This run uses the IHP SG13G2 PDK with a modified .lib file. The gates' delay, capacitance and power values were changed, so the results differ from those of the original IHP SG13G2. The other PDK files (.lef, .gds, wire RC) are unchanged.

--- config.mk ---
export PLATFORM = ihp-sg13g2
export DESIGN_NAME = spi_cmd_regs
export DESIGN_NICKNAME = d
export VERILOG_FILES = /design/src/rtl/spi_cmd_regs.sv
export SDC_FILE = /design/constraint.sdc
export NUM_CORES = 1
export LEC_CHECK = 0
export BUFFER_PORTS_ARGS = -buffer_cell sg13g2_buf_2
export CAP_MARGIN = 20
export CORE_ASPECT_RATIO = 0.9
export CORE_MARGIN = 22
export CORE_UTILIZATION = 45
export CTS_BUF_LIST = sg13g2_buf_4 sg13g2_buf_8 sg13g2_buf_16
export CTS_CLUSTER_SIZE = 7
export DETAILED_ROUTE_END_ITERATION = 6
export LIB_FILES = /design/modified/sg13g2_stdcell_typ_1p20V_25C.lib
export PLACE_DENSITY_LB_ADDON = 0.25
export SKIP_CTS_REPAIR_TIMING = 1
export SLEW_MARGIN = 20
export SYNTH_ARGS = -nofsm -noshare
export SYNTH_HDL_FRONTEND = slang
export SYNTH_SLANG_ARGS = --single-unit
--- constraint.sdc ---
create_clock -name clk -period 5 [get_ports clk]
set_input_delay 0.5 -clock clk [delete_from_list [all_inputs] [get_ports clk]]
set_output_delay 0.5 -clock clk [all_outputs]
set_load 0.05 [all_outputs]
--- src/rtl/spi_cmd_regs.sv ---
// SPI command register block: decodes completed ESP-link messages into reset requests,
// keyboard matrix, hand-controller bytes and a keyboard FIFO. Optional: SPIREGS_STATUS_READBACK_EN.
module spi_cmd_regs #(
    parameter int unsigned KBBUF_DEPTH        = 16,
    parameter int unsigned NUM_HCTRL          = 2,
    parameter int unsigned RESET_PULSE_CYCLES = 4
) (
    input  logic                   clk,
    input  logic                   reset_n,
    input  logic                   spi_msg_end,
    input  logic [7:0]             spi_cmd,
    input  logic [63:0]            spi_rxdata,
    output logic [63:0]            spi_txdata,
    output logic                   spi_txdata_valid,
    output logic                   reset_req,
    output logic                   reset_req_cold,
    output logic [63:0]            keys,
    output logic [8*NUM_HCTRL-1:0] hctrl,
    output logic [15:0]            kbbuf_data,
    output logic                   kbbuf_valid,
    input  logic                   kbbuf_ready,
    output logic                   kbbuf_overflow
);

    localparam int unsigned PW = (KBBUF_DEPTH > 1) ? $clog2(KBBUF_DEPTH) : 1;
    localparam int unsigned CW = $clog2(KBBUF_DEPTH + 1);
    localparam int unsigned RW = $clog2(RESET_PULSE_CYCLES + 1);

    localparam logic [7:0] CMD_RESET      = 8'h01;
    localparam logic [7:0] CMD_SET_KEYB   = 8'h10;
    localparam logic [7:0] CMD_SET_HCTRL  = 8'h11;
    localparam logic [7:0] CMD_STATUS     = 8'h12;
    localparam logic [7:0] CMD_WRITE_KBUF = 8'h13;
    localparam logic [7:0] CMD_FLUSH_KBUF = 8'h14;

    localparam logic [RW-1:0] PULSE_LAST = RW'(RESET_PULSE_CYCLES - 1);
    localparam logic [CW-1:0] COUNT_FULL = CW'(KBBUF_DEPTH);

    // Command strobes, qualified by message completion
    logic cmd_reset_c;
    logic cmd_keyb_c;
    logic cmd_hctrl_c;
    logic cmd_push_c;
    logic cmd_flush_c;

    always_comb begin
        cmd_reset_c = spi_msg_end && (spi_cmd == CMD_RESET);
        cmd_keyb_c  = spi_msg_end && (spi_cmd == CMD_SET_KEYB);
        cmd_hctrl_c = spi_msg_end && (spi_cmd == CMD_SET_HCTRL);
        cmd_push_c  = spi_msg_end && (spi_cmd == CMD_WRITE_KBUF);
        cmd_flush_c = spi_msg_end && (spi_cmd == CMD_FLUSH_KBUF);
    end

    // Reset pulse: counter holds remaining cycles after the current one
    logic [RW-1:0] pulse_cnt;

    always_ff @(posedge clk or negedge reset_n) begin
        if (!reset_n) begin
            pulse_cnt      <= '0;
            reset_req      <= 1'b0;
            reset_req_cold <= 1'b0;
        end else if (cmd_reset_c) begin
            pulse_cnt      <= PULSE_LAST;
            reset_req      <= 1'b1;
            reset_req_cold <= spi_rxdata[57];
        end else if (pulse_cnt != '0) begin
            pulse_cnt <= pulse_cnt - RW'(1);
        end else begin
            reset_req      <= 1'b0;
            reset_req_cold <= 1'b0;
        end
    end

    // Keyboard matrix and hand-controller registers
    always_ff @(posedge clk or negedge reset_n) begin
        if (!reset_n) begin
            keys  <= '1;
            hctrl <= '1;
        end else begin
            if (cmd_keyb_c) begin
                keys <= spi_rxdata;
            end
            if (cmd_hctrl_c) begin
                for (int unsigned n = 0; n < NUM_HCTRL; n++) begin
                    if (spi_rxdata[63:56] == 8'(n)) begin
                        hctrl[8*n +: 8] <= spi_rxdata[55:48];
                    end
                end
            end
        end
    end

    // Keyboard FIFO
    logic [15:0]   kbbuf_mem [KBBUF_DEPTH];
    logic [PW-1:0] rd_ptr;
    logic [PW-1:0] wr_ptr;
    logic [CW-1:0] count;
    logic          full_c;
    logic          pop_c;
    logic          push_ok_c;

    always_comb begin
        full_c    = (count == COUNT_FULL);
        pop_c     = kbbuf_valid && kbbuf_ready;
        push_ok_c = cmd_push_c && (!full_c || pop_c);
    end

    always_ff @(posedge clk or negedge reset_n) begin
        if (!reset_n) begin
            rd_ptr         <= '0;
            wr_ptr         <= '0;
            count          <= '0;
            kbbuf_overflow <= 1'b0;
        end else if (cmd_flush_c) begin
            rd_ptr         <= '0;
            wr_ptr         <= '0;
            count          <= '0;
            kbbuf_overflow <= 1'b0;
        end else begin
            if (push_ok_c) begin
                wr_ptr <= wr_ptr + PW'(1);
            end
            if (pop_c) begin
                rd_ptr <= rd_ptr + PW'(1);
            end
            if (push_ok_c && !pop_c) begin
                count <= count + CW'(1);
            end else if (pop_c && !push_ok_c) begin
                count <= count - CW'(1);
            end
            if (cmd_push_c && !push_ok_c) begin
                kbbuf_overflow <= 1'b1;
            end
        end
    end

    // Storage carries no reset; only pointers qualify its contents
    always_ff @(posedge clk) begin
        if (push_ok_c) begin
            kbbuf_mem[wr_ptr] <= spi_rxdata[63:48];
        end
    end

    always_comb begin
        kbbuf_valid = (count != '0);
        kbbuf_data  = kbbuf_valid ? kbbuf_mem[rd_ptr] : 16'h0000;
    end

`ifdef SPIREGS_STATUS_READBACK_EN
    // Status readback is combinational on the current command byte
    always_comb begin
        spi_txdata       = '0;
        spi_txdata_valid = 1'b0;
        if (spi_cmd == CMD_STATUS) begin
            spi_txdata_valid = 1'b1;
            spi_txdata       = {8'(count), 7'b0, kbbuf_overflow, keys[47:0]};
        end
    end
`else
    logic unused_status_c;
    assign unused_status_c  = (spi_cmd == CMD_STATUS);
    assign spi_txdata       = '0;
    assign spi_txdata_valid = 1'b0;
`endif

endmodule

--- ihp-sg13g2_excerpts/config.mk ---
# Some lines of ihp-sg13g2/config.mk
# A value set with ?= is a default, which the design's own settings replace.
export DONT_USE_CELLS += \
sg13g2_lgcp_1 \
sg13g2_sighold \
sg13g2_slgcp_1 \
sg13g2_dfrbp_2
export IO_PLACER_V ?= Metal2
export IO_PLACER_H ?= Metal3
export CORE_MARGIN ?= 17.5
export PLACE_DENSITY ?= 0.65
export MIN_ROUTING_LAYER    ?= Metal2
export MAX_ROUTING_LAYER    ?= Metal5
--- ihp-sg13g2_excerpts/tech.lef ---
# Some lines of ihp-sg13g2/lef/sg13g2_tech.lef
LAYER Metal1
  TYPE ROUTING ;
  DIRECTION HORIZONTAL ;
  PITCH 0.42 ;
  WIDTH 0.16 ;
END Metal1
LAYER Metal2
  TYPE ROUTING ;
  DIRECTION VERTICAL ;
  PITCH 0.48 ;
  WIDTH 0.20 ;
END Metal2
LAYER Metal3
  TYPE ROUTING ;
  DIRECTION HORIZONTAL ;
  PITCH 0.42 ;
  WIDTH 0.20 ;
END Metal3
LAYER Metal4
  TYPE ROUTING ;
  DIRECTION VERTICAL ;
  PITCH 0.48 ;
  WIDTH 0.20 ;
END Metal4
LAYER Metal5
  TYPE ROUTING ;
  DIRECTION HORIZONTAL ;
  PITCH 0.42 ;
  WIDTH 0.20 ;
END Metal5
# Some lines of ihp-sg13g2/lef/sg13g2_stdcell.lef
SITE CoreSite
  CLASS CORE ;
  SIZE 0.48 BY 3.78 ;
END CoreSite
--- ihp-sg13g2_excerpts/setRC.tcl ---
# Some lines of ihp-sg13g2/setRC.tcl
# Resistance in kohm and capacitance in pF, per um of wire. Final timing uses extracted values instead.
set_layer_rc -layer Metal2 -resistance 2.53519E-03 -capacitance 1.69121E-04
set_layer_rc -layer Metal3 -resistance 1.54329E-03 -capacitance 1.82832E-04
set_layer_rc -layer Metal4 -resistance 6.31424E-04 -capacitance 1.66454E-04
set_layer_rc -layer Metal5 -resistance 6.84051E-04 -capacitance 8.57431E-05
set_wire_rc -signal -resistance 2.07259E-03 -capacitance 1.73072E-04
set_wire_rc -clock -resistance 2.48603E-03 -capacitance 1.44812E-04
--- ihp-sg13g2_excerpts/modified/cells.lib ---
/* modified .lib (not the original values) */
/* An excerpt, not the whole library; the values are the modified ones that the flow read. It holds,
   for a selection of cell families, the type with the most instances after synthesis (run 1). It
   also covers part of the worst setup path after synthesis (run 1). Delay tables are given for some
   arcs of that path, cut to the rows and columns near its slews and loads. Of an arc's conditions,
   only those that set its delay on the path are kept. The other tables are samples, cut to their
   first index points. Other cells, attributes and tables are omitted. */
/* /design/modified/sg13g2_stdcell_typ_1p20V_25C.lib (modified) */
library (sg13g2_stdcell_typ_1p20V_25C) {
  delay_model : table_lookup;
  capacitive_load_unit (1,pf);
  leakage_power_unit : "1pW";
  time_unit : "1ns";
  voltage_unit : "1V";
  nom_voltage : 1.2;
  power_lut_template (POWER_7x7ds1) {
    variable_1 : input_transition_time;
    variable_2 : total_output_net_capacitance;
  }
  lu_table_template (TIMING_DELAY_7x7ds1) {
    variable_1 : input_net_transition;
    variable_2 : total_output_net_capacitance;
  }
  power_lut_template (passive_POWER_7x1ds1) {
    variable_1 : input_transition_time;
  }
  cell (sg13g2_a21oi_1) {
    area : 9.072;
    cell_leakage_power : 147.675;
    pin (Y) {
      direction : "output";
      function : "!((A1*A2)+B1)";
      timing () {
        related_pin : "A2";
        timing_sense : negative_unate;
        timing_type : combinational;
        cell_fall (TIMING_DELAY_7x7ds1) {
          index_1 ("0.0186, 0.0966");
          index_2 ("0.001, 0.0234");
          values ( \
            "0.0376047, 0.118889", \
            "0.0623717, 0.151001" \
          );
        }
      }
    }
    pin (A1) {
      direction : "input";
      capacitance : 0.00262211;
      rise_capacitance : 0.00259775;
      fall_capacitance : 0.00264647;
    }
    pin (A2) {
      direction : "input";
      capacitance : 0.00265306;
      rise_capacitance : 0.00269336;
      fall_capacitance : 0.00261275;
    }
    pin (B1) {
      direction : "input";
      capacitance : 0.00250411;
      rise_capacitance : 0.00256546;
      fall_capacitance : 0.00244278;
    }
  }
  cell (sg13g2_and2_1) {
    area : 9.072;
    cell_leakage_power : 129.353;
    pin (X) {
      direction : "output";
      function : "(A*B)";
      timing () {
        related_pin : "A";
        timing_sense : positive_unate;
        timing_type : combinational;
        cell_rise (TIMING_DELAY_7x7ds1) {
          index_1 ("0.0186, 0.0966, 0.174");
          index_2 ("0.001, 0.0234, 0.039");
          values ( \
            "0.0596677, 0.121574, 0.160907", \
            "0.0886385, 0.151421, 0.190685", \
            "0.10765, 0.171176, 0.210643" \
          );
        }
      }
    }
    pin (A) {
      direction : "input";
      capacitance : 0.00254256;
      rise_capacitance : 0.00254437;
      fall_capacitance : 0.00254074;
    }
    pin (B) {
      direction : "input";
      capacitance : 0.00253612;
      rise_capacitance : 0.0025895;
      fall_capacitance : 0.00248274;
    }
  }
  cell (sg13g2_buf_1) {
    area : 7.2576;
    cell_leakage_power : 92.6663;
    pin (X) {
      direction : "output";
      function : "A";
      internal_power () {
        related_pin : "A";
        rise_power (POWER_7x7ds1) {
          index_1 ("0.0186, 0.0966");
          index_2 ("0.001, 0.0234, 0.039");
          values ( \
            "0.00548584, 0.00587944, 0.00586933", \
            "0.00522533, 0.00554795, 0.00562167" \
          );
        }
      }
    }
    pin (A) {
      direction : "input";
      capacitance : 0.00196915;
      rise_capacitance : 0.00199468;
      fall_capacitance : 0.00194362;
    }
  }
  cell (sg13g2_buf_4) {
    area : 14.5152;
    pin (X) {
      direction : "output";
      function : "A";
      timing () {
        related_pin : "A";
        timing_sense : positive_unate;
        timing_type : combinational;
        cell_rise (TIMING_DELAY_7x7ds1) {
          index_1 ("0.0186, 0.0966, 0.174");
          index_2 ("0.001, 0.0936");
          values ( \
            "0.0977905, 0.202131", \
            "0.155336, 0.261309", \
            "0.196055, 0.305441" \
          );
        }
      }
    }
    pin (A) {
      direction : "input";
      capacitance : 0.00322087;
      rise_capacitance : 0.0033575;
      fall_capacitance : 0.00308425;
    }
  }
  cell (sg13g2_dfrbpq_1) {
    area : 48.9888;
    cell_leakage_power : 714.722;
    pin (Q) {
      direction : "output";
      function : "IQ";
      timing () {
        related_pin : "CLK";
        timing_sense : non_unate;
        timing_type : rising_edge;
        cell_rise (TIMING_DELAY_7x7ds1) {
          index_1 ("0.0186, 0.0966");
          index_2 ("0.001, 0.0234, 0.039");
          values ( \
            "0.165691, 0.234849, 0.280764", \
            "0.205516, 0.275284, 0.321322" \
          );
        }
      }
    }
    pin (CLK) {
      direction : "input";
      capacitance : 0.00315744;
      rise_capacitance : 0.00338506;
      fall_capacitance : 0.00289187;
      internal_power () {
        rise_power (passive_POWER_7x1ds1) {
          index_1 ("0.0186, 0.0966, 0.174");
          values ( \
            "0.0157969, 0.0152445, 0.0152823" \
          );
        }
      }
    }
    pin (D) {
      direction : "input";
      capacitance : 0.00161837;
      rise_capacitance : 0.00160686;
      fall_capacitance : 0.00162988;
    }
    pin (RESET_B) {
      direction : "input";
      capacitance : 0.00579879;
      rise_capacitance : 0.00581011;
      fall_capacitance : 0.00578935;
    }
    ff (IQ,IQN) {
      clear : "RESET_B'";
      clocked_on : "CLK";
      next_state : "D";
    }
  }
  cell (sg13g2_inv_1) {
    area : 5.4432;
    cell_leakage_power : 56.7029;
    pin (Y) {
      direction : "output";
      function : "!(A)";
      timing () {
        related_pin : "A";
        timing_sense : negative_unate;
        timing_type : combinational;
        cell_rise (TIMING_DELAY_7x7ds1) {
          index_1 ("0.0186, 0.0966");
          index_2 ("0.001, 0.0234, 0.039");
          values ( \
            "0.0164518, 0.0679175, 0.10251", \
            "0.0318667, 0.101903, 0.137874" \
          );
        }
      }
    }
    pin (A) {
      direction : "input";
      capacitance : 0.00266673;
      rise_capacitance : 0.00271486;
      fall_capacitance : 0.00261861;
    }
  }
  cell (sg13g2_mux2_1) {
    area : 18.144;
    cell_leakage_power : 184.754;
    pin (X) {
      direction : "output";
      function : "(!S*A0)+(S*A1)";
      internal_power () {
        related_pin : "S";
        rise_power (POWER_7x7ds1) {
          index_1 ("0.0186, 0.0966");
          index_2 ("0.001, 0.0234");
          values ( \
            "0.0146136, 0.0152264", \
            "0.0144665, 0.0150482" \
          );
        }
      }
    }
    pin (A0) {
      direction : "input";
      capacitance : 0.00314202;
      rise_capacitance : 0.00319;
      fall_capacitance : 0.00309403;
    }
    pin (A1) {
      direction : "input";
      capacitance : 0.00325961;
      rise_capacitance : 0.0033074;
      fall_capacitance : 0.00321182;
    }
    pin (S) {
      direction : "input";
      capacitance : 0.00570685;
      rise_capacitance : 0.00575915;
      fall_capacitance : 0.00565455;
    }
  }
  cell (sg13g2_mux4_1) {
    area : 38.1024;
    pin (X) {
      direction : "output";
      function : "(A0*(!S0*!S1))+(A1*(S0*!S1))+(A2*(!S0*S1))+(A3*(S0*S1))";
      timing () {
        related_pin : "S0";
        timing_sense : positive_unate;
        timing_type : combinational;
        when : "(!A2 * A3 * S1)";
        cell_rise (TIMING_DELAY_7x7ds1) {
          index_1 ("0.174, 0.3294");
          index_2 ("0.001, 0.0234");
          values ( \
            "0.221326, 0.318699", \
            "0.272489, 0.374545" \
          );
        }
      }
    }
    pin (A0) {
      direction : "input";
      capacitance : 0.00314411;
      rise_capacitance : 0.00319324;
      fall_capacitance : 0.00309498;
    }
    pin (A1) {
      direction : "input";
      capacitance : 0.00311851;
      rise_capacitance : 0.00316462;
      fall_capacitance : 0.0030724;
    }
    pin (A2) {
      direction : "input";
      capacitance : 0.00314259;
      rise_capacitance : 0.00318976;
      fall_capacitance : 0.00309541;
    }
    pin (A3) {
      direction : "input";
      capacitance : 0.00321238;
      rise_capacitance : 0.00325823;
      fall_capacitance : 0.00316651;
    }
    pin (S0) {
      direction : "input";
      capacitance : 0.00932112;
      rise_capacitance : 0.0111086;
      fall_capacitance : 0.0075336;
    }
    pin (S1) {
      direction : "input";
      capacitance : 0.0056704;
      rise_capacitance : 0.00573283;
      fall_capacitance : 0.00560796;
    }
  }
  cell (sg13g2_nand2_1) {
    area : 7.2576;
    cell_leakage_power : 53.6221;
    pin (Y) {
      direction : "output";
      function : "!(A*B)";
      timing () {
        related_pin : "A";
        timing_sense : negative_unate;
        timing_type : combinational;
        cell_rise (TIMING_DELAY_7x7ds1) {
          index_1 ("0.0186, 0.0966");
          index_2 ("0.001, 0.0234");
          values ( \
            "0.0179472, 0.0686196", \
            "0.0345274, 0.102315" \
          );
        }
      }
    }
    pin (A) {
      direction : "input";
      capacitance : 0.00317452;
      rise_capacitance : 0.0032204;
      fall_capacitance : 0.00312864;
    }
    pin (B) {
      direction : "input";
      capacitance : 0.00327593;
      rise_capacitance : 0.00340563;
      fall_capacitance : 0.00314622;
    }
  }
  cell (sg13g2_nor2_1) {
    area : 7.2576;
    cell_leakage_power : 113.605;
    pin (Y) {
      direction : "output";
      function : "!(A+B)";
      timing () {
        related_pin : "A";
        timing_sense : negative_unate;
        timing_type : combinational;
        cell_rise (TIMING_DELAY_7x7ds1) {
          index_1 ("0.0186, 0.0966, 0.174");
          index_2 ("0.001, 0.0234, 0.039");
          values ( \
            "0.0419479, 0.172917, 0.262696", \
            "0.0656106, 0.20404, 0.294121", \
            "0.078468, 0.231196, 0.322426" \
          );
        }
      }
    }
    pin (A) {
      direction : "input";
      capacitance : 0.00276702;
      rise_capacitance : 0.00274108;
      fall_capacitance : 0.00279295;
    }
    pin (B) {
      direction : "input";
      capacitance : 0.00265634;
      rise_capacitance : 0.00272342;
      fall_capacitance : 0.00258926;
    }
  }
  cell (sg13g2_o21ai_1) {
    area : 9.072;
    cell_leakage_power : 100.046;
    pin (Y) {
      direction : "output";
      function : "!((A1+A2)*B1)";
      timing () {
        related_pin : "A2";
        timing_sense : negative_unate;
        timing_type : combinational;
        cell_rise (TIMING_DELAY_7x7ds1) {
          index_1 ("0.0186, 0.0966");
          index_2 ("0.039, 0.0648");
          values ( \
            "0.297837, 0.461019", \
            "0.330939, 0.49423" \
          );
        }
      }
    }
    pin (A1) {
      direction : "input";
      capacitance : 0.00269724;
      rise_capacitance : 0.00277134;
      fall_capacitance : 0.00262314;
    }
    pin (A2) {
      direction : "input";
      capacitance : 0.00267248;
      rise_capacitance : 0.00282203;
      fall_capacitance : 0.00252293;
    }
    pin (B1) {
      direction : "input";
      capacitance : 0.0025677;
      rise_capacitance : 0.0026397;
      fall_capacitance : 0.00249571;
    }
  }
  cell (sg13g2_or3_1) {
    area : 12.7008;
    cell_leakage_power : 79.2499;
    pin (X) {
      direction : "output";
      function : "(A+B+C)";
      timing () {
        related_pin : "A";
        timing_sense : positive_unate;
        timing_type : combinational;
        cell_rise (TIMING_DELAY_7x7ds1) {
          index_1 ("0.0186, 0.0966, 0.174");
          index_2 ("0.001, 0.0234, 0.039");
          values ( \
            "0.0639108, 0.130875, 0.174148", \
            "0.104388, 0.171742, 0.214976", \
            "0.131907, 0.200342, 0.243538" \
          );
        }
      }
    }
    pin (A) {
      direction : "input";
      capacitance : 0.00230886;
      rise_capacitance : 0.00231828;
      fall_capacitance : 0.00229946;
    }
    pin (B) {
      direction : "input";
      capacitance : 0.00224959;
      rise_capacitance : 0.0022823;
      fall_capacitance : 0.00221688;
    }
    pin (C) {
      direction : "input";
      capacitance : 0.00213874;
      rise_capacitance : 0.00222446;
      fall_capacitance : 0.00205303;
    }
  }
  cell (sg13g2_tiehi) {
    area : 7.2576;
    cell_leakage_power : 40.6463;
    pin (L_HI) {
      direction : "output";
      function : "1";
    }
  }
  cell (sg13g2_xor2_1) {
    area : 14.5152;
    cell_leakage_power : 245.807;
    pin (X) {
      direction : "output";
      function : "(A^B)";
      timing () {
        related_pin : "A";
        timing_sense : non_unate;
        timing_type : combinational;
        cell_rise (TIMING_DELAY_7x7ds1) {
          index_1 ("0.0186, 0.0966");
          index_2 ("0.001, 0.0234");
          values ( \
            "0.0657733, 0.213547", \
            "0.0978204, 0.250619" \
          );
        }
      }
    }
    pin (A) {
      direction : "input";
      capacitance : 0.00448131;
      rise_capacitance : 0.00453465;
      fall_capacitance : 0.00442797;
    }
    pin (B) {
      direction : "input";
      capacitance : 0.00400578;
      rise_capacitance : 0.00406908;
      fall_capacitance : 0.00394247;
    }
  }
}
(results with the modified .lib)
# Yosys cells after proc, flatten, opt, wreduce, memory -nomap -nowiden
# Memory sizes are Yosys's and may differ from the RTL's.
# Index checks and enable logic that the tools add are counted.
# totals
input_bits,76
output_inout_bits,165
mem_count,1
ram_bits,256
register_bits,99
# mem_list
name,depth,word_bits,read_ports,rd_ports_with_merged_regs,wr,line,rtl
kbbuf_mem,16,16,1,0,1,94,logic [15:0] kbbuf_mem [KBBUF_DEPTH];
# classes
reduce_logical,24
n_eq_ne,8
muxes,17
addsub,5
# ops
op,count
$eq 8x5->1 const B,4
$eq 8x1->1 const B,2
$mux 16,1
$mux 4,4
$mux 5,3
$logic_and 1x1->1,10
$add 4x1->4 const B,2
$logic_not 8->1,1
$reduce_bool 2->1,4
$mux 1,7
$mux 3,2
$reduce_bool 3->1,2
$add 5x1->5 const B,1
$eq 5x5->1 const B,1
$reduce_bool 5->1,1
$sub 5x1->5 const B,1
$reduce_and 2->1,2
$logic_not 1->1,3
$sub 3x1->3 const B,1
$ne 2x2->1 const B,1
$logic_or 1x1->1,1

# Longest topological paths before layout
# Gate-level depths: netlist (run 1).
# logic_depth
ltp_word,9
depth_mapped,11

# Least setup slack after synthesis (run 1)
# Ideal clock, no wire load.
# synth_timing
path_type,register -> output
startpoint,register rd_ptr[0]
endpoint,output port kbbuf_data[0]
n_path_buf,3
stages_incl_launch_ff,7
arrival_ps,1614
setup_slack_ps,2886
path_cell_list,dfrbpq_1 -> buf_1 -> buf_4 -> buf_2 -> mux4_1 -> a21oi_1 -> o21ai_1
# synth_between
elab_chain_len,2
# synth_lines
element,line,rtl
start: declaration,95,logic [PW-1:0] rd_ptr;
start signal: assignment,124,rd_ptr <= rd_ptr + PW'(1);
$mem_v2 16x16,n/a,
$mux 16,146,kbbuf_data = kbbuf_valid ? kbbuf_mem[rd_ptr] : 16'h0000;
end: declaration,19,"output logic [15:0] kbbuf_data,"
# Every way passes these cells.

# Worst setup path in the final report (run 1)
# layout_timing
startpoint,register rd_ptr[0]
endpoint,output port kbbuf_data[15]
# The elaborated chain is that of the path after synthesis.

# The excerpt's cells in the synthesized netlist (run 1)
# synth_cell_usage
lib_cell,count,total_area_um2
dfrbpq_1,355,17391.0
mux2_1,275,4989.6
buf_1,138,1001.5
inv_1,90,489.9
a21oi_1,85,771.1
nor2_1,82,595.1
mux4_1,64,2438.6
nand2_1,41,297.6
o21ai_1,40,362.9
buf_4,7,101.6
and2_1,7,63.5
xor2_1,4,58.1
or3_1,3,38.1
tiehi,1,7.3
other types (20),131,1961.4
total,1323,30567.2

# Slew, load and delay along the worst setup path after synthesis (run 1)
# Ideal clock, no wire load.
# synth_path_start
path_type,register -> output
launch_clk_at_ns,0.0000
# synth_arcs
lib_cell,arc,edge_in_out,input_transition_ns,output_load_pF,arc_delay_ns,out_arrival_ns
dfrbpq_1,CLK to Q,rise to rise,0.0000,0.0020,0.1593,0.1593
buf_1,A to X,rise to rise,0.0222,0.0123,0.1164,0.2757
buf_4,A to X,rise to rise,0.0824,0.0935,0.2504,0.5261
buf_2,A to X,rise to rise,0.1481,0.1111,0.3750,0.9011
mux4_1,S0 to X,rise to rise,0.3233,0.0027,0.2782,1.1793
a21oi_1,A2 to Y,rise to fall,0.0496,0.0025,0.0532,1.2325
o21ai_1,A2 to Y,fall to rise,0.0519,0.0500,0.3815,1.6140
# synth_capture
arrival_ns,1.6140
t_required_ns,4.5000
setup_slack_ns,2.8860

(results with the modified .lib)
==> results of run 1 <==
[worst max path at each step]
stage                     cells after the start                          to                   from
after global routing                          8              kbbuf_data[12]  rd_ptr[2]$_DFFE_PN0P_
final                                         7              kbbuf_data[15]  rd_ptr[0]$_DFFE_PN0P_
after global placement                        9  kbbuf_mem[12][3]$_DFFE_PP_             spi_cmd[6]
after CTS                                     8              kbbuf_data[12]  rd_ptr[2]$_DFFE_PN0P_
after floorplan                               6               kbbuf_data[0]  rd_ptr[0]$_DFFE_PN0P_
after detailed placement                      9  kbbuf_mem[12][2]$_DFFE_PP_             spi_cmd[6]
[sequential cells by signal, summed over array words and instances, names as in the netlist]
register,count
keys,64
hctrl,16
kbbuf_mem,256
rd_ptr,4
reset_req,1
wr_ptr,4
kbbuf_overflow,1
count,5
pulse_cnt,3
reset_req_cold,1
[metrics by stage]
| stage | instance area, um2 | instances | worst slack (ps) | hold WS (ps) |
|---|---|---|---|---|
| 2_1_floorplan | 32900 | 1642 | 2890 | 262 |
| 3_3_place_gp | 33400 | 1773 | 2000 | 272 |
| 3_5_place_dp | 33400 | 1773 | 1960 | 275 |
| 4_1_cts | 36100 | 1839 | 1630 | 125 |
| 5_1_grt | 36100 | 1839 | 1490 | 104 |
| 6_report | 36100 | 1839 | 1700 | 169 |
[layout by cell type (no fill, tap or decap), drive strengths merged]
master    n
nor2     82
or3       3
and2      7
xor2      4
o21ai    40
buf     389
a221oi    1
a21o      2
inv      90
nand3    13
or2       2
tielo    65
nor3      7
or4       2
mux2    275
and4      1
tiehi   256
nor2b    19
and3      6
a21oi    85
mux4     64
nand2    41
nand2b    7
xnor2     3
nor4      6
nand3b    2
dfrbpq  355
nand4    12
[cell usage after synthesis, types with 2 or more instances]
cell type,instances
sg13g2_xor2_1,4
sg13g2_a21o_1,2
sg13g2_or4_1,2
sg13g2_inv_1,90
sg13g2_a21oi_1,85
sg13g2_nor4_1,4
sg13g2_mux4_1,64
sg13g2_o21ai_1,40
sg13g2_and3_2,4
sg13g2_nand4_1,12
sg13g2_and2_1,7
sg13g2_buf_1,138
sg13g2_nand2b_1,7
sg13g2_buf_2,16
sg13g2_or2_1,2
sg13g2_buf_4,7
sg13g2_or3_1,3
sg13g2_nand3b_1,2
sg13g2_nor2_1,82
sg13g2_nand3_1,13
sg13g2_and3_1,2
sg13g2_nor2b_1,19
sg13g2_nor4_2,2
sg13g2_dfrbpq_1,355
sg13g2_mux2_1,275
sg13g2_xnor2_1,3
sg13g2_buf_8,22
sg13g2_nand2_1,41
sg13g2_nor3_1,7
sg13g2_buf_16,9
[kinds of logic after synthesis]
logic type | synth area share [%]
DFF | 56.9
xor gates and xnor gates | 0.332
and+or+nand+nor | 5.86
other | 0.0475
buffers and inverters | 8.72
muxes | 24.3
AOI/OAI and AO/OA | 3.84
[routing by layer]
layer	global-route usage, %	vias to the layer above	wire length, um
Metal1	-	5534	-
Metal2	19.1	4730	31200
Metal3	13.1	88	25700
Metal4	0.00922	2	473
Metal5	0	-	45
[worst register-to-register path, stage delays in order (launching register included)]
cell and delay [ps]:
sg13g2_dfrbpq_1 260, sg13g2_nor4_2 230, sg13g2_nand3_1 190, sg13g2_and3_1 160, sg13g2_buf_1 210, sg13g2_nand3_1 80
sg13g2_buf_1 420, sg13g2_buf_1 560, sg13g2_mux2_1 310
[power by group through the flow]
stage | combinational (uW) | clock (uW) | sequential (uW)
2_1_floorplan | 1420 | 0 | 5720
3_3_place_gp | 1620 | 0 | 5770
3_5_place_dp | 1620 | 0 | 5770
4_1_cts | 1620 | 2580 | 5710
5_1_grt | 1690 | 2690 | 5710
6_report | 1620 | 2560 | 5710
[cell type report]
type	instances	area (um2)	area share, %
sequential	355	17400	48.1
inverter	90	490	1.36
clock buffer	66	2780	7.68
timing repair buffer	323	2670	7.37
tie	321	2330	6.44
multi-input combinational	684	10500	29.0
==> flow_metrics.env, run 1 <==
export IMPL_timing_max_transition_violations_final=0
export IMPL_tightestPinTransition_ps=649
export IMPL_timing_max_cap_violations=0
export IMPL_timing_rr_end="kbbuf_mem[1][3]$_DFFE_PP_"
export IMPL_netlist_top_cells_area="sg13g2_dfrbpq_1, sg13g2_mux2_1, sg13g2_mux4_1"
export IMPL_cell_chain_critical_path="buf_1 -> buf_1 -> mux4_1 -> mux2_1 -> nand2_1 -> o21ai_1 -> buf_2"
export IMPL_endpoints_failing_hold=0
export IMPL_dp_final_hpwl_um=44100
export IMPL_timing_hold_worst_endpoint="keys[24]$_DFFE_PN1P_"
export IMPL_cts_tree="done"
export IMPL_power_uw=9890
export IMPL_pwr_density_cell_nw_per_um2=273
export IMPL_finish_net_count=1911
export IMPL_drc_errors=0
export IMPL_cts_root_to_sink_buffers=3
export IMPL_final_util_pct=53.6
export IMPL_power_switching_share_pct=15.2
export IMPL_n_antenna_cell=0
export IMPL_ant_nets=0
export IMPL_number_of_warnings_reported_in_the_yosys_synthesis_log=1
export IMPL_ff2ff_path_depth=8
export IMPL_cp_slowest_stage_delay_ps=580
export IMPL_via_count=10354
export IMPL_syn_area_um2=30600
export IMPL_whs_path_depth=2
export IMPL_fanout_violations=0
export IMPL_p_leak_uw=1.69
export IMPL_fp_coreArea_um2=67500
export IMPL_max_slew_margin_rel_pct=74.1
export IMPL_hold_class="input pin to flop"
export IMPL_ioPinCount=241
export IMPL_wl_per_cell_um=31.2
export IMPL_finalCriticalPeriod_ps=3300
export IMPL_r2r_setup_slack_ps=2460
export IMPL_path_max_fanout=8
export IMPL_final_layout_size_suffix_gt1_share_pct=13.5
export IMPL_grt_use_total_pct=7.91
export IMPL_synthesis_area_per_instance_um2=23.1
export IMPL_layout_area_overhead_vs_synth_pct=18.3
export IMPL_well_tap_count=0
export IMPL_yosys_area_top_type="sg13g2_dfrbpq_1"
export IMPL_synth_ff_type="sg13g2_dfrbpq_1"
export IMPL_final_setup_skew_ps=12.6
export IMPL_tritoncts_num_buffers=60
export IMPL_initial_utilization_pct=45.3
export IMPL_pwr_share_clk_pct=25.9
export IMPL_achievable_frequency_ghz=0.303
export IMPL_worst_r2r_startpoint="count[0]$_DFFE_PN0P_"
export IMPL_floorplan_die_height_um=291
export IMPL_flop_and_latch_count_out_of_synthesis=355
export IMPL_comb_power_share_pct=16.4
export IMPL_setup_viol=0
export IMPL_critPathKind="flop to output pin"
export IMPL_gp_congestion=0.549
export IMPL_grt_start_max_net_pins=9
export IMPL_final_global_route_overflow_total=0
export IMPL_synth_distinct_cells=34
export IMPL_switching_power_uw=1500
export IMPL_cp_slowest_cell="sg13g2_buf_1"
export IMPL_cp_buffers_inverters=3
export IMPL_first_iter_violations=389
export IMPL_antenna_found_initial=0
export IMPL_critPathLaunchType="flop"
export IMPL_input_output_buffers=175
export IMPL_rsz0062_at_grt="false"
export IMPL_fillers=3521
export IMPL_fp_row_count=65
export IMPL_synth_seq_area_share_pct=56.9
export IMPL_sequentialPowerShare_pct=57.7
export IMPL_worstPathArrival_ps=2800
export IMPL_clock_slew_at_the_register_clock_pins_of_the_worst_setup_and_hold_paths_ps=40
export IMPL_cp_required_ps=4500
export IMPL_path_common_cell="sg13g2_buf_1"
export IMPL_grt_first_pass_wirelength_um=85200
export IMPL_critPathCaptureType="output pin"
export IMPL_vias_in_the_first_global_route=11366
export IMPL_htreeDepth=3
export IMPL_drt_vias_per_instance=5.63
export IMPL_clock_latency_ps=480
export IMPL_detailedRoute_firstPassIterationCount=6
export IMPL_timing_setup_tns_ps=0
export IMPL_floorplan_die_area_um2=92800
export IMPL_post_synth_inst_count=1323
export IMPL_synth_top_area_share_pct=56.9
export IMPL_worst_hold_startpoint="spi_rxdata[24]"
export IMPL_outcome="finished, final reports clean"
export IMPL_die_w_um=319
export IMPL_worst_ir_drop_vdd_v=0.00377
export IMPL_cp_top_family="buffers and inverters"
export IMPL_finalWirelength_um=57400
export IMPL_intPower_uw=8380
export IMPL_tritoncts_num_sinks=355
export IMPL_cts_root_buffer_cell="sg13g2_buf_8"
export IMPL_finalCritPeriodShare_pct=65.9
(Power assumes the default switching activity.)
==> run 2, diff against run 1 <==
clock period = 3.05 ns   (was 5 ns; I/O delays follow)
(results with the modified .lib)
==> flow_metrics.env, run 2 (synthesis results as in run 1) <==
export IMPL_drt_vias_per_instance=5.63
export IMPL_timing_max_cap_violations=0
export IMPL_fp_coreArea_um2=67500
export IMPL_worst_r2r_startpoint="count[0]$_DFFE_PN0P_"
export IMPL_ant_nets=0
export IMPL_wl_per_cell_um=30.8
export IMPL_clock_latency_ps=480
export IMPL_endpoints_failing_hold=0
export IMPL_tightestPinTransition_ps=643
export IMPL_tritoncts_num_buffers=60
export IMPL_max_slew_margin_rel_pct=74.4
export IMPL_dp_final_hpwl_um=44200
export IMPL_vias_in_the_first_global_route=11472
export IMPL_input_output_buffers=175
export IMPL_pwr_share_clk_pct=25.9
export IMPL_cts_root_buffer_cell="sg13g2_buf_8"
export IMPL_timing_setup_tns_ps=0
export IMPL_rsz0062_at_grt="false"
export IMPL_whs_path_depth=4
export IMPL_layout_area_overhead_vs_synth_pct=21.1
export IMPL_comb_power_share_pct=16.5
export IMPL_grt_start_max_net_pins=9
export IMPL_finalCriticalPeriod_ps=2800
export IMPL_gp_congestion=0.550
export IMPL_floorplan_die_height_um=291
export IMPL_achievable_frequency_ghz=0.358
export IMPL_ff2ff_path_depth=7
export IMPL_path_max_fanout=7
export IMPL_final_util_pct=54.9
export IMPL_largest_registers="kbbuf_mem x256, keys x64, hctrl x16"
export IMPL_largest_register_ffs=256
export IMPL_drc_errors=0
export IMPL_worstPathArrival_ps=2490
export IMPL_cts_tree="done"
export IMPL_die_w_um=319
export IMPL_timing_rr_end="kbbuf_mem[9][10]$_DFFE_PP_"
export IMPL_p_leak_uw=1.66
export IMPL_final_instance_count_excl_fill=1892
export IMPL_n_antenna_cell=0
export IMPL_fp_row_count=65
export IMPL_finalCritPeriodShare_pct=91.7
export IMPL_r2r_setup_slack_ps=930
export IMPL_htreeDepth=3
export IMPL_antenna_found_initial=0
export IMPL_timing_max_transition_violations_final=0
export IMPL_clock_slew_at_the_register_clock_pins_of_the_worst_setup_and_hold_paths_ps=40
export IMPL_critPathLaunchType="flop"
export IMPL_finish_net_count=1964
export IMPL_hold_class="input pin to flop"
export IMPL_cp_required_ps=2740
export IMPL_fanout_violations=0
export IMPL_dpl_cell_count=1778
export IMPL_final_layout_size_suffix_gt1_share_pct=14.1
export IMPL_worst_hold_startpoint="spi_cmd[4]"
export IMPL_intPower_uw=13800
export IMPL_critPathKind="flop to output pin"
export IMPL_sequentialPowerShare_pct=57.6
export IMPL_first_iter_violations=484
export IMPL_pwr_density_cell_nw_per_um2=438
export IMPL_final_setup_skew_ps=10.2
export IMPL_most_common_layout_cells="sg13g2_dfrbpq_1, sg13g2_mux2_1, sg13g2_tiehi, sg13g2_buf_2, sg13g2_buf_1"
export IMPL_grt_first_pass_wirelength_um=85800
export IMPL_finish_instance_area_um2=37000
export IMPL_floorplan_die_area_um2=92800
export IMPL_final_global_route_overflow_total=0
export IMPL_worst_ir_drop_vdd_v=0.00382
export IMPL_initial_utilization_pct=45.3
export IMPL_dpl_instance_area_um2=33400
export IMPL_cp_endpoint="kbbuf_data[14]"
export IMPL_cts_root_to_sink_buffers=3
export IMPL_power_switching_share_pct=15.2
export IMPL_finalWirelength_um=58300
export IMPL_well_tap_count=0
export IMPL_setup_viol=0
export IMPL_outcome="finished, final reports clean"
export IMPL_tritoncts_num_sinks=355
export IMPL_grt_use_total_pct=7.95
export IMPL_critPathCaptureType="output pin"
export IMPL_via_count=10643
export IMPL_crit_start="rd_ptr[2]$_DFFE_PN0P_"
export IMPL_largest_register="kbbuf_mem"
export IMPL_layout_commonest_cell="sg13g2_dfrbpq_1"
export IMPL_ioPinCount=241
export IMPL_detailedRoute_firstPassIterationCount=4
export IMPL_switching_power_uw=2470
[run 2: power groups by stage]
| stage | Clock (uW) | Combinational [uW] | Sequential (uW) |
|---|---|---|---|
| 2_1_floorplan | 0 | 2340 | 9380 |
| 3_3_place_gp | 0 | 2640 | 9450 |
| 3_5_place_dp | 0 | 2640 | 9460 |
| 4_1_cts | 4240 | 2640 | 9350 |
| 5_1_grt | 4400 | 2790 | 9360 |
| 6_report | 4200 | 2670 | 9350 |
[run 2: layer usage]
metal | GRT usage [%] | wire, um | up-vias
Metal1 | - | - | 5633
Metal2 | 19.2 | 31600 | 4926
Metal3 | 13.2 | 26100 | 84
Metal4 | 0 | 653 | 0
Metal5 | 0 | 0 | -
[run 2: final cells by class]
type / count / area [um2]
Multi-Input combinational cell: 684 / 10500
Tie cell: 321 / 2330
Fill cell: 3466 / 30500
Sequential cell: 355 / 17400
Inverter: 90 / 490
Timing Repair Buffer: 376 / 3520
Clock buffer: 66 / 2780
[run 2: how the worst min path moves through the flow]
stage | end | slack, ps
floorplan | hctrl[0]$_DFFE_PN1P_ | 260
global placement | hctrl[4]$_DFFE_PN1P_ | 270
detailed placement | hctrl[14]$_DFFE_PN1P_ | 280
CTS | keys[11]$_DFFE_PN1P_ | -80
global route | kbbuf_mem[12][3]$_DFFE_PP_ | 80
finish | reset_req_cold$_DFFE_PN0P_ | 120
[run 2: worst max-delay path: stages, from the launching register on]
cell	delay (ps)
sg13g2_dfrbpq_1	330
sg13g2_buf_1	350
sg13g2_buf_1	450
sg13g2_mux4_1	390
sg13g2_mux2_1	150
sg13g2_nand2_1	60
sg13g2_o21ai_1	60
sg13g2_buf_2	220
[run 2: per-stage QoR]
step	hold WS (ps)	setup WS, ps	power, uW
5_1_grt	76.0	37.9	16500
3_5_place_dp	277	698	12100
3_3_place_gp	272	732	12100
6_report	116	253	16200
2_1_floorplan	262	1130	11700
4_1_cts	-75.8	170	16200
==> run 3, diff against run 2 <==
ABC_AREA = 1   (was unset)
clock period = 3 ns   (was 3.05 ns; I/O delays follow)
(results with the modified .lib)
==> flow_metrics.env, run 3 <==
export IMPL_outcome="finished, final reports clean"
export IMPL_final_layout_size_suffix_gt1_share_pct=11.2
export IMPL_tightestPinTransition_ps=658
export IMPL_comb_power_share_pct=15.0
export IMPL_synth_ff_type="sg13g2_dfrbpq_1"
export IMPL_cp_buffers_inverters=6
export IMPL_clock_slew_at_the_register_clock_pins_of_the_worst_setup_and_hold_paths_ps=40
export IMPL_number_of_warnings_reported_in_the_yosys_synthesis_log=1
export IMPL_clock_latency_ps=480
export IMPL_worst_hold_slack_ps=48.1
export IMPL_antenna_found_initial=0
export IMPL_fp_coreArea_um2=67700
export IMPL_critPathLaunchType="flop"
export IMPL_timing_max_transition_violations_final=0
export IMPL_synth_seq_area_share_pct=56.5
export IMPL_final_util_pct=55.6
export IMPL_wl_metal2_um=35300
export IMPL_commonest_cells_in_the_netlist="sg13g2_nand2_1, sg13g2_dfrbpq_1, sg13g2_o21ai_1, sg13g2_nand2b_1, sg13g2_inv_1"
export IMPL_achievable_frequency_ghz=0.371
export IMPL_cell_chain_critical_path="inv_1 -> buf_2 -> buf_1 -> buf_1 -> buf_1 -> nand3_1 -> nand4_1 -> nand3_1 -> a21oi_1 -> buf_2"
export IMPL_crit_start="rd_ptr[1]$_DFFE_PN0P_"
export IMPL_p_leak_uw=1.61
export IMPL_largest_register_ffs=256
export IMPL_critPathKind="flop to output pin"
export IMPL_dp_final_hpwl_um=52800
export IMPL_grt_use_total_pct=9.33
export IMPL_worst_r2r_startpoint="count[2]$_DFFE_PN0P_"
export IMPL_well_tap_count=0
export IMPL_finish_net_count=2603
export IMPL_final_global_route_overflow_total=0
export IMPL_floorplan_die_area_um2=93400
export IMPL_cts_root_to_sink_buffers=3
export IMPL_whs_path_depth=2
export IMPL_yosys_area_top_type="sg13g2_dfrbpq_1"
export IMPL_ff2ff_path_depth=13
export IMPL_die_w_um=320
export IMPL_netlist_top_cells_area="sg13g2_dfrbpq_1, sg13g2_nand2_1, sg13g2_o21ai_1"
export IMPL_max_slew_margin_rel_pct=73.8
export IMPL_cts_tree="done"
export IMPL_most_common_layout_cells="sg13g2_nand2_1, sg13g2_dfrbpq_1, sg13g2_o21ai_1, sg13g2_tiehi, sg13g2_buf_1"
export IMPL_finalCritPeriodShare_pct=89.8
export IMPL_cts_root_buffer_cell="sg13g2_buf_8"
export IMPL_grt_first_pass_wirelength_um=102000
export IMPL_largest_registers="kbbuf_mem x256, keys x64, hctrl x16"
export IMPL_first_iter_violations=849
export IMPL_switching_power_uw=3250
export IMPL_fp_row_count=65
export IMPL_yosys_cell_count_top_type="sg13g2_nand2_1"
export IMPL_timing_max_cap_violations=0
export IMPL_tritoncts_num_sinks=355
export IMPL_syn_area_um2=30800
export IMPL_via_count=14280
export IMPL_n_antenna_cell=0
export IMPL_grt_start_max_net_pins=9
export IMPL_dr_wl_metal3_um=32000
export IMPL_vias_in_the_first_global_route=14361
export IMPL_tritoncts_num_buffers=60
export IMPL_pwr_share_clk_pct=26.5
export IMPL_input_output_buffers=175
export IMPL_pwr_density_cell_nw_per_um2=427
export IMPL_layout_commonest_cell="sg13g2_nand2_1"
export IMPL_cp_slowest_stage_delay_ps=270
export IMPL_worst_ir_drop_vdd_v=0.0108
export IMPL_setup_viol=0
export IMPL_final_setup_skew_ps=13.5
export IMPL_finalWirelength_um=69000
export IMPL_synthesis_area_per_instance_um2=16.1
export IMPL_layout_area_overhead_vs_synth_pct=22.4
export IMPL_placement_stage_worst_setup_slack_ps=826
export IMPL_layout_setup_ws_ps=306
export IMPL_finalCriticalPeriod_ps=2690
export IMPL_htreeDepth=3
export IMPL_total_metal4_wirelength_after_detailed_routing_um=1700
export IMPL_cp_top_family="buffers and inverters"
export IMPL_endpoints_failing_hold=0
export IMPL_post_synth_inst_count=1908
export IMPL_critical_path_depth=10
export IMPL_cp_required_ps=2700
export IMPL_floorplan_die_height_um=292
export IMPL_wl_per_cell_um=27.3
export IMPL_sequentialPowerShare_pct=58.5
export IMPL_drc_errors=0
export IMPL_fanout_violations=0
export IMPL_path_max_fanout=8
export IMPL_worst_hold_startpoint="spi_rxdata[63]"
export IMPL_power_uw=16100
export IMPL_worstPathArrival_ps=2390
export IMPL_ioPinCount=241
export IMPL_power_switching_share_pct=20.2
export IMPL_path_common_cell="sg13g2_buf_1"
export IMPL_ant_nets=0
export IMPL_drt_vias_per_instance=5.64
export IMPL_rsz0062_at_grt="false"
export IMPL_synth_distinct_cells=29
export IMPL_detailedRoute_firstPassIterationCount=4
export IMPL_flop_and_latch_count_out_of_synthesis=355
export IMPL_largest_register="kbbuf_mem"
export IMPL_synth_top_area_share_pct=56.5
export IMPL_hold_class="input pin to flop"
export IMPL_initial_utilization_pct=45.5
export IMPL_gp_congestion=0.585
export IMPL_timing_setup_tns_ps=0
export IMPL_intPower_uw=12800
export IMPL_cp_slowest_cell="sg13g2_buf_1"
export IMPL_critPathCaptureType="output pin"
-- run 3: changes by cell type after synthesis, sizes merged, moves of 35 or more --
| cell | before | now |
|---|---|---|
| nand2 | 41 | 509 |
| o21ai | 40 | 344 |
| mux2 | 275 | 0 |
| nand2b | 7 | 131 |
| nand3 | 13 | 107 |
| mux4 | 64 | 0 |
| a21oi | 85 | 25 |
| nand4 | 12 | 71 |
| nor2 | 82 | 24 |
| inv | 90 | 125 |
-- run 3: area by class of cell --
cell class              instances  area [um2]
flip-flops and latches        355       17400
multi-input cells            1225       10400
fillers                      3682       30000
tie cells                     321        2330
repair buffers                439        4030
clock buffers                  66        2780
inverters                     125         689
-- run 3: logic make-up after synthesis --
kind of cell           after synthesis  synth area share [%]
AND/OR/NAND/NOR                    852                  22.9
other                                2                0.0472
XOR/XNOR                             2                0.0943
AO/OA/AOI/OAI                      371                  11.0
buffers and inverters              326                  9.49
flip-flops                         355                  56.5
-- run 3: power groups by stage --
stage,Sequential (uW),Clock (uW),Combinational (uW)
5_1_grt,9420,4480,2630
3_5_place_dp,9520,0,2340
3_3_place_gp,9520,0,2320
2_1_floorplan,9490,0,1620
4_1_cts,9410,4310,2350
6_report,9420,4270,2410
-- run 3: metal layers --
metal	global-route usage, %	share of wire [%]	vias to the layer above
Metal5	0	0.0029	-
Metal4	0.106	2.5	2
Metal3	16.1	46	292
Metal2	21.6	51	6625
Metal1	-	-	7361
-- run 3: final timing paths --
check                                                   end  slack (ps)
worst min-delay path                   keys[63]$_DFFE_PN1P_          50
min in group asynchronous             wr_ptr[3]$_DFFE_PN0P_         390
max in group asynchronous              keys[27]$_DFFE_PN1P_        1840
worst max register to register   kbbuf_mem[10][6]$_DFFE_PP_        1250
worst max-delay path                          kbbuf_data[4]         310
worst min register to register  kbbuf_mem[13][12]$_DFFE_PP_         290
-- run 3: metrics by stage --
step / instances / area [um2]
floorplan: 2227 / 33100
global placement: 2408 / 34000
detailed placement: 2408 / 34000
CTS: 2474 / 36700
global route: 2531 / 37700
finish: 2531 / 37700
-- run 3: worst reg2reg max path: cells and delay by family, from the launching register on --
kind	cells	stage delay [ps]
buffers and inverters	4	740
DFF	1	220
AOI/OAI and AO/OA	1	50
and+or+nand+nor	8	600
